==> src/rtl/pipe_pkg.sv <==
// ============================================================================
// Module : pipe_pkg
// Brief  : Shared constants and the pipeline control slice for hazard_pipe_regs.
// Rev    : 1.0  initial release
// ============================================================================
`default_nettype none

package pipe_pkg;

  localparam logic [31:0] NOP_INSTR = 32'h0000_0013;

  localparam logic [1:0] FWD_RF  = 2'd0;
  localparam logic [1:0] FWD_MEM = 2'd1;
  localparam logic [1:0] FWD_EX  = 2'd2;

  typedef struct packed {
    logic [4:0] rd;
    logic       regwrite;
    logic       memread;
    logic       frd;
    logic       valid;
  } ctrl_t;

  localparam ctrl_t BUBBLE_CTRL = '{rd: 5'd0, regwrite: 1'b0, memread: 1'b0,
                                    frd: 1'b0, valid: 1'b0};

endpackage

`default_nettype wire

==> src/rtl/pipe_fwd_mux.sv <==
// ============================================================================
// Module : pipe_fwd_mux
// Brief  : Operand bypass select; the reserved encoding falls back to the regfile.
// Rev    : 1.0  initial release
// ============================================================================
`default_nettype none

module pipe_fwd_mux
  import pipe_pkg::*;
#(
  parameter int XLEN = 32
) (
  input  logic [1:0]      sel,
  input  logic [XLEN-1:0] rf,
  input  logic [XLEN-1:0] mem,
  input  logic [XLEN-1:0] ex,
  output logic [XLEN-1:0] op
);

  always_comb begin
    op = rf;
    case (sel)
      FWD_MEM: op = mem;
      FWD_EX:  op = ex;
      default: op = rf;
    endcase
  end

endmodule

`default_nettype wire

==> src/rtl/hazard_pipe_regs.sv <==
// ============================================================================
// Module : hazard_pipe_regs
// Brief  : IF/ID, ID/EX and EX/MEM registers with stall/branch bubbling,
//          operand bypass, event counters and a sticky protocol error flag.
// Rev    : 1.0  initial release
// ============================================================================
`default_nettype none

module hazard_pipe_regs
  import pipe_pkg::*;
#(
  parameter int XLEN  = 32,
  parameter int CNT_W = 16
) (
  input  logic             clk,
  input  logic             rst,
  input  logic [XLEN-1:0]  if_pc,
  input  logic [31:0]      if_instr,
  input  logic [4:0]       id_rd,
  input  logic             id_regwrite,
  input  logic             id_memread,
  input  logic             id_frd,
  input  logic [XLEN-1:0]  id_rs1_val,
  input  logic [XLEN-1:0]  id_rs2_val,
  input  logic             stall,
  input  logic             flush,
  input  logic             branch_taken,
  input  logic [1:0]       rs1_fwd,
  input  logic [1:0]       rs2_fwd,
  input  logic [XLEN-1:0]  ex_result,
  input  logic [XLEN-1:0]  mem_result,
  output logic [XLEN-1:0]  id_pc,
  output logic [31:0]      id_instr,
  output logic             id_valid,
  output logic [4:0]       ex_rd,
  output logic             ex_regwrite,
  output logic             ex_memread,
  output logic             ex_frd,
  output logic             ex_valid,
  output logic [4:0]       mem_rd,
  output logic             mem_regwrite,
  output logic             mem_frd,
  output logic             mem_valid,
  output logic [XLEN-1:0]  id_op1,
  output logic [XLEN-1:0]  id_op2,
  output logic [XLEN-1:0]  ex_op1,
  output logic [XLEN-1:0]  ex_op2,
  output logic [CNT_W-1:0] stall_cnt,
  output logic [CNT_W-1:0] flush_cnt,
  output logic             stall_err
);

  logic [XLEN-1:0]  r_id_pc;
  logic [31:0]      r_id_instr;
  logic             r_id_valid;
  ctrl_t            r_ex_ctrl;
  logic [XLEN-1:0]  r_ex_op1;
  logic [XLEN-1:0]  r_ex_op2;
  ctrl_t            r_mem_ctrl;
  logic [CNT_W-1:0] r_stall_cnt;
  logic [CNT_W-1:0] r_flush_cnt;
  logic             r_stall_err;
  logic             r_stall_q;
  logic [XLEN-1:0]  w_op1;
  logic [XLEN-1:0]  w_op2;
  logic             w_bubble;
  logic             w_proto_err;

  pipe_fwd_mux #(.XLEN(XLEN)) u_fwd_rs1 (
    .sel(rs1_fwd), .rf(id_rs1_val), .mem(mem_result), .ex(ex_result), .op(w_op1)
  );

  pipe_fwd_mux #(.XLEN(XLEN)) u_fwd_rs2 (
    .sel(rs2_fwd), .rf(id_rs2_val), .mem(mem_result), .ex(ex_result), .op(w_op2)
  );

  assign w_bubble = branch_taken | stall;
  // A load-use stall is exactly one bubble; flush without a cause is a protocol slip.
  assign w_proto_err = (stall & r_stall_q) | (flush & ~stall & ~branch_taken);

  always_ff @(posedge clk) begin
    if (rst) begin
      r_id_pc     <= '0;
      r_id_instr  <= NOP_INSTR;
      r_id_valid  <= 1'b0;
      r_ex_ctrl   <= BUBBLE_CTRL;
      r_ex_op1    <= '0;
      r_ex_op2    <= '0;
      r_mem_ctrl  <= BUBBLE_CTRL;
      r_stall_cnt <= '0;
      r_flush_cnt <= '0;
      r_stall_err <= 1'b0;
      r_stall_q   <= 1'b0;
    end else begin
      if (branch_taken) begin
        r_id_pc    <= '0;
        r_id_instr <= NOP_INSTR;
        r_id_valid <= 1'b0;
      end else if (!stall) begin
        r_id_pc    <= if_pc;
        r_id_instr <= if_instr;
        r_id_valid <= 1'b1;
      end

      if (w_bubble) begin
        r_ex_ctrl <= BUBBLE_CTRL;
        r_ex_op1  <= '0;
        r_ex_op2  <= '0;
      end else begin
        r_ex_ctrl <= '{rd: id_rd, regwrite: id_regwrite, memread: id_memread,
                       frd: id_frd, valid: r_id_valid};
        r_ex_op1  <= w_op1;
        r_ex_op2  <= w_op2;
      end

      r_mem_ctrl <= r_ex_ctrl;

      if (stall && (r_stall_cnt != {CNT_W{1'b1}})) begin
        r_stall_cnt <= r_stall_cnt + 1'b1;
      end
      if (branch_taken && (r_flush_cnt != {CNT_W{1'b1}})) begin
        r_flush_cnt <= r_flush_cnt + 1'b1;
      end

      r_stall_q <= stall;
      if (w_proto_err) begin
        r_stall_err <= 1'b1;
      end
    end
  end

  assign id_pc        = r_id_pc;
  assign id_instr     = r_id_instr;
  assign id_valid     = r_id_valid;
  assign ex_rd        = r_ex_ctrl.rd;
  assign ex_regwrite  = r_ex_ctrl.regwrite;
  assign ex_memread   = r_ex_ctrl.memread;
  assign ex_frd       = r_ex_ctrl.frd;
  assign ex_valid     = r_ex_ctrl.valid;
  assign mem_rd       = r_mem_ctrl.rd;
  assign mem_regwrite = r_mem_ctrl.regwrite;
  assign mem_frd      = r_mem_ctrl.frd;
  assign mem_valid    = r_mem_ctrl.valid;
  assign id_op1       = w_op1;
  assign id_op2       = w_op2;
  assign ex_op1       = r_ex_op1;
  assign ex_op2       = r_ex_op2;
  assign stall_cnt    = r_stall_cnt;
  assign flush_cnt    = r_flush_cnt;
  assign stall_err    = r_stall_err;

  // The memread bit has no consumer past EX.
  logic w_unused;
  assign w_unused = r_mem_ctrl.memread;

endmodule

`default_nettype wire

==> config.mk <==
export PLATFORM = ihp-sg13g2
export DESIGN_NAME = hazard_pipe_regs
export DESIGN_NICKNAME = d
export VERILOG_FILES = /design/src/rtl/pipe_pkg.sv /design/src/rtl/pipe_fwd_mux.sv /design/src/rtl/hazard_pipe_regs.sv
export SDC_FILE = /design/constraint.sdc
export NUM_CORES = 1
export LEC_CHECK = 0
export BUFFER_PORTS_ARGS = -buffer_cell sg13g2_buf_2
export CORE_MARGIN = 20
export CORE_UTILIZATION = 38
export CTS_BUF_LIST = sg13g2_buf_8
export CTS_CLUSTER_DIAMETER = 40
export DETAILED_ROUTE_END_ITERATION = 16
export GPL_ROUTABILITY_DRIVEN = 0
export PLACE_DENSITY = 0.65
export SETUP_SLACK_MARGIN = 0.02
export SLEW_MARGIN = 5
export SYNTH_ARGS = -nofsm -noshare
export SYNTH_HDL_FRONTEND = slang
export SYNTH_HIERARCHICAL = 1
export SYNTH_SLANG_ARGS = --single-unit
export TNS_END_PERCENT = 20
==> constraint.sdc <==
create_clock -name clk -period 1.25 [get_ports clk]
set_input_delay 0.0625 -clock clk [delete_from_list [all_inputs] [get_ports clk]]
set_output_delay 0.0625 -clock clk [all_outputs]
set_load 0.02 [all_outputs]
==> results of run 1 <==
==> registers in the layout, summed over array words and instances (netlist names) <==
name and cells:
ex_rd 5, ex_op1 32, mem_valid 1, id_pc 32, ex_regwrite 1, ex_valid 1
id_instr 32, ex_memread 1, mem_rd 5, mem_regwrite 1, flush_cnt 16, ex_op2 32
r_stall_q 1, id_valid 1, ex_frd 1, stall_cnt 16, stall_err 1, mem_frd 1
==> metrics by stage <==
| step | worst slack (ns) | cells | utilization |
|---|---|---|---|
| after global routing | -0.0171 | 1670 | 0.563 |
| final | 0.101 | 1670 | 0.563 |
| after CTS | 0.0359 | 1669 | 0.563 |
| after global placement | 0.102 | 1538 | 0.509 |
| after floorplan | 0.0777 | 1046 | - |
| after detailed placement | 0.0611 | 1538 | 0.509 |
==> cells by family (layout without fill, tap and decap cells) <==
family,Yosys count,in the layout,synth area share
DFF,180,180,0.509
other,1,180,0.000419
buffers and inverters,77,701,0.0658
AOI/OAI and AO/OA,93,93,0.0498
and+or+nand+nor,313,313,0.161
muxes,203,203,0.213
==> worst min-delay path by stage <==
stage                     slack [ns]  cells past startpoint  startpoint             to
final                           0.02                      3         rst  flush_cnt[12]
after global placement          0.21                      2    id_rd[1]       ex_rd[1]
after global routing            0.01                      3         rst  flush_cnt[12]
after floorplan                 0.15                      1      id_frd         ex_frd
after CTS                      0.008                      3         rst  flush_cnt[12]
after detailed placement        0.21                      2    id_rd[2]       ex_rd[2]
==> critical path, delay by kind of cell (launching register included) <==
family,cells,cell delay [ns]
flops,1,0.23
simple gates,4,0.79
==> metal layers <==
layer	wire length, um	track usage	up-vias
Metal5	0	0	-
Metal4	600	0	0
Metal3	23600	0.171	106
Metal2	25100	0.234	3848
Metal1	-	-	4542
==> cell usage in the layout (no fill, tap or decap), types with 2 or more instances in the layout <==
| cell | count |
|---|---|
| buf_2 | 465 |
| mux2_1 | 195 |
| dfrbpq_1 | 180 |
| tiehi | 180 |
| buf_1 | 84 |
| a21oi_1 | 83 |
| and2_1 | 75 |
| nand2_1 | 72 |
| dlygate4sd3_1 | 70 |
| nand2b_1 | 61 |
| buf_8 | 57 |
| inv_1 | 24 |
| nor2_1 | 22 |
| nor3_1 | 21 |
| nor2b_1 | 17 |
| nand4_1 | 11 |
| nand3_1 | 9 |
| and4_1 | 8 |
| mux2_2 | 8 |
| o21ai_1 | 6 |
| or2_1 | 4 |
| nor4_1 | 3 |
| nor4_2 | 3 |
| and3_1 | 3 |
| a221oi_1 | 3 |
| nand3b_1 | 2 |
==> where the power goes <==
| group | internal [uW] | switching [uW] |
|---|---|---|
| Clock | 2900 | 1700 |
| Sequential | 7970 | 43.5 |
| Combinational | 931 | 899 |
| Total | 11800 | 2640 |
==> cell type report <==
| type | instances | area [um2] | share of cell area |
|---|---|---|---|
| tie | 180 | 1310 | 0.0524 |
| clock inverter | 12 | 65.3 | 0.00262 |
| timing repair buffer | 628 | 6170 | 0.247 |
| inverter | 12 | 65.3 | 0.00262 |
| sequential | 180 | 8820 | 0.353 |
| clock buffer | 49 | 1160 | 0.0463 |
| multi-input combinational | 609 | 7370 | 0.295 |
==> timing repair <==
action | 4_1_cts | 5_1_grt
hold buffers | 70 | 0
setup buffers | 0 | 1
gates resized for setup | 0 | 2
endpoints found under the setup margin | 0 | 11
endpoints found under the hold margin | 70 | 0
==> qor.csv, run 1 <==
metric;value;unit
status;finished with violations;
failing checks;fanout limit;
Clk Latency, worst-skew pair;0.31;ns
num rows;55;
CTS tree;built;
diode count;0;
cell repeated most along the worst path;nor3_1;
Fin. Hold Viols;0;
clock sink count;180;
IO Port Bufs;451;
sequential area share after synthesis;0.509;
Slew @ Worst Pin;0.313;ns
type of element launching the critical path;register;
TritonCTS Buffers;49;
Synth top area share;0.509;
P_leak;1.39;uW
post-DP HPWL;39800;um
Critical Path Max Stage Delay;0.32;ns
Avg Cell Area, Syn;20.0;um2
Synth Cell Area;0.0173;mm2
gr usage total;0.0998;
worst r2r path cells;4;
CTS clk-pin slew, worst paths;0.03;ns
H-tree Lvls;5;
Synth area leader;dfrbpq_1;
critical path endpoint category;register;
Worst setup startpoint;flush_cnt[2];
first-pass GRT wire length;72300;um
Via density;5.09;
WL final;49400;um
Final min period;1.15;ns
1st-iter DRT viols;427;
n_taps;0;
layout cell share with drive strength beyond 1;0.321;
CP cell instances;nand4_1 -> nor3_1 -> and4_1 -> nor3_1;
Nets;1869;
Min-Delay Path Class;primary input to register;
Max Clock Freq;0.870;GHz
1st-pass router iterations;4;
final instance area;0.0250;mm2
R2R Path End;flush_cnt[13];
Residual DRC;0;
core area;0.0443;mm2
Syn-to-layout area delta;44.1;%
critical path's slowest cell;nor3_1;
Boundary Pins;452;
Arr. time, crit path;1.34;ns
register-to-register setup slack;0.10;ns
via count;8496;
Max Cap Viol;0;
largest net degree at the start of global routing;17;
max-fanout violation count;1;
placed instance area;0.0226;mm2
Power per Cell Area;579;mW/mm2
Die X;253;um
vias in the first global route;9263;
initial antenna violation count;0;
Synth Register Bits;180;
top post-synthesis cells by area;dfrbpq_1 51%, mux2_1 20%, a21oi_1 4.3%;
synth cell count leaders;195 x mux2_1, 180 x dfrbpq_1, 83 x a21oi_1, 75 x and2_1, 72 x nand2_1;
Worst Setup EP;flush_cnt[13];
Root Driver;buf_8;
Worst Path Required;1.44;ns
Worst Hold Slack;0.0240;ns
Final Max Tran Viols;0;
Die Height;253;um
Synth Flop Type;dfrbpq_1;
setup TNS;0;ns
die area;0.0643;mm2
count leader, synth;mux2_1;
worst vdd ir;9.94;mV
Cell variety after synth;28;
skew final;0.00627;ns
maximum clock insertion buffer count;3;
drt wl/cell;29.6;um
Syn. warnings;5;
Tcrit/Tclk final;0.920;
gr ovfl total;0;
r2r startpoint;flush_cnt[2];
Synth Instances;867;
Design Power;14400;uW
Routed Antenna Nets;0;
Slew Limit Headroom;0.875;
CP max FO;6;
RSZ-0062 raised after global routing;true;
crit path kind;register to register;
Setup violations, final;0;
effective utilization at floorplan;0.391;
# fillers;2395;
Note: power is estimated with default switching activity, not from simulation.
==> inputs of run 2 (changes only) <==
--- a/config.mk
+++ b/config.mk
@@ -13,6 +13,7 @@
 export DETAILED_ROUTE_END_ITERATION = 16
 export GPL_ROUTABILITY_DRIVEN = 0
 export PLACE_DENSITY = 0.65
+export RECOVER_POWER = 100
 export SETUP_SLACK_MARGIN = 0.02
 export SLEW_MARGIN = 5
 export SYNTH_ARGS = -nofsm -noshare
==> run 2 against run 1 <==
Against the previous run:
- the run still ends with fanout limit unresolved
- sequential power about the same
- design area decreased by 2.0%
- sequential cell count unchanged
- non-clock buffer count is the same
- maximum frequency rose by 0.11%
- largest power group unchanged
==> qor.csv, run 2 (synthesized netlist as in run 1, its figures left out) <==
metric;value;unit
Routed Antenna Nets;0;
drt wl/cell;29.4;um
H-tree Lvls;5;
Root Driver;buf_8;
gr ovfl total;0;
1st-pass router iterations;4;
largest net degree at the start of global routing;17;
Final Max Tran Viols;0;
crit path kind;register to register;
grt Metal3 use;0.171;
initial antenna violation count;0;
Slew @ Worst Pin;0.305;ns
WHS Endpoint;id_instr[4];
n_taps;0;
diode count;0;
Residual DRC;0;
most frequent cells in the layout;327 x buf_1, 226 x buf_2, 195 x mux2_1;
core area;0.0443;mm2
HP Start;if_instr[4];
via count;8484;
type of element launching the critical path;register;
worst r2r path cells;4;
Net Switching;2640;uW
commonest non-fill, non-tap cell in the layout;buf_1;
Metal4 usage in global routing;0;
register-to-register setup slack;0.10;ns
Power per Cell Area;588;mW/mm2
Tcrit/Tclk final;0.918;
Final min period;1.15;ns
CTS clk-pin slew, worst paths;0.03;ns
P_leak;1.38;uW
gr busiest metal;Metal2;
die area;0.0643;mm2
Design Power;14400;uW
Max Clock Freq;0.871;GHz
CTS tree;built;
Die Height;253;um
Die X;253;um
Fin. Hold Viols;0;
part of the power in the clock network;0.320;
Worst Path Required;1.44;ns
clock sink count;180;
failing checks;fanout limit;
Hold Crit Depth;3;
gr usage total;0.0998;
r2r startpoint;flush_cnt[2];
Nets;1869;
num rows;55;
Arr. time, crit path;1.34;ns
switch share;0.184;
max-fanout violation count;1;
status;finished with violations;
Slew Limit Headroom;0.878;
vias in the first global route;9263;
Comb pwr share;0.122;
WL final;49100;um
post-DP HPWL;39800;um
skew final;0.00547;ns
Syn-to-layout area delta;41.2;%
IO Port Bufs;451;
sequential power share;0.558;
first-pass GRT wire length;72300;um
Via density;5.08;
Max Cap Viol;0;
Metal2 Usage GRT;0.234;
Min-Delay Path Class;primary input to register;
Clk Latency, worst-skew pair;0.31;ns
effective utilization at floorplan;0.391;
P_int;11700;uW
CP max FO;6;
Boundary Pins;452;
Setup violations, final;0;
R2R Path End;flush_cnt[13];
worst vdd ir;7.17;mV
layout cell share with drive strength beyond 1;0.175;
1st-iter DRT viols;405;
Worst Hold Slack;0.0382;ns
maximum clock insertion buffer count;3;
critical path endpoint category;register;
RSZ-0062 raised after global routing;true;
TritonCTS Buffers;49;
## run 2: changes by cell type in the layout (fill, tap and decap cells not counted)
cell / delta
buf_1: +243
buf_2: -239
buf_8: -4
## run 2: area by class of cell
type	count	area (um2)
tie cells	180	1310
fillers	2520	19900
flip-flops and latches	180	8820
clock buffers	49	1160
clock inverters	12	65.3
multi-input cells	609	7370
inverters	12	65.3
repair buffers	628	5680
## run 2: stage by stage
step / setup WS (ns) / instance area, um2 / setup TNS [ns] / std cells / utilization
2_1_floorplan: 0.0777 / 18600 / 0 / 1046 / -
3_3_place_gp: 0.102 / 22600 / 0 / 1538 / 0.509
3_5_place_dp: 0.0611 / 22600 / 0 / 1538 / 0.509
4_1_cts: 0.0359 / 24900 / 0 / 1669 / 0.563
5_1_grt: -0.0163 / 24500 / -0.0167 / 1670 / 0.552
6_report: 0.102 / 24500 / 0 / 1670 / 0.552
## run 2: repair_timing
action | CTS | global route
setup endpoints to repair | 0 | 11
resized for setup | 0 | 2
hold buffers | 70 | 0
setup buffers | 0 | 1
hold endpoints to repair | 70 | 0
## run 2: how the worst max path moves through the flow
stage                        startpoint            end  cells after the start
after global placement    stall_cnt[10]   stall_cnt[2]                      4
final                      flush_cnt[2]  flush_cnt[13]                      4
after global routing      stall_cnt[10]   stall_cnt[2]                      5
after floorplan            stall_cnt[1]  stall_cnt[10]                      6
after CTS                 stall_cnt[10]   stall_cnt[2]                      4
after detailed placement  stall_cnt[10]  stall_cnt[13]                      4
## run 2: power groups by stage
stage	Combinational (uW)	Clock (uW)	Sequential, uW
floorplan	933	0	8160
global placement	1650	0	8080
detailed placement	1670	0	8080
CTS	1810	4700	8010
global route	1890	4930	8020
finish	1750	4600	8010
## run 2: layer usage
metal,routed length [um],share of wire,up-vias
Metal1,-,-,4532
Metal3,23600,0.48,108
Metal4,693,0.014,0
Metal5,0,0,-
Metal2,24800,0.50,3844
## run 2: worst max-delay path, cell delays in order (launching register included)
cell      delay (ns)
dfrbpq_1        0.23
nand4_1         0.22
nor3_1          0.31
and4_1          0.22
nor3_1          0.03
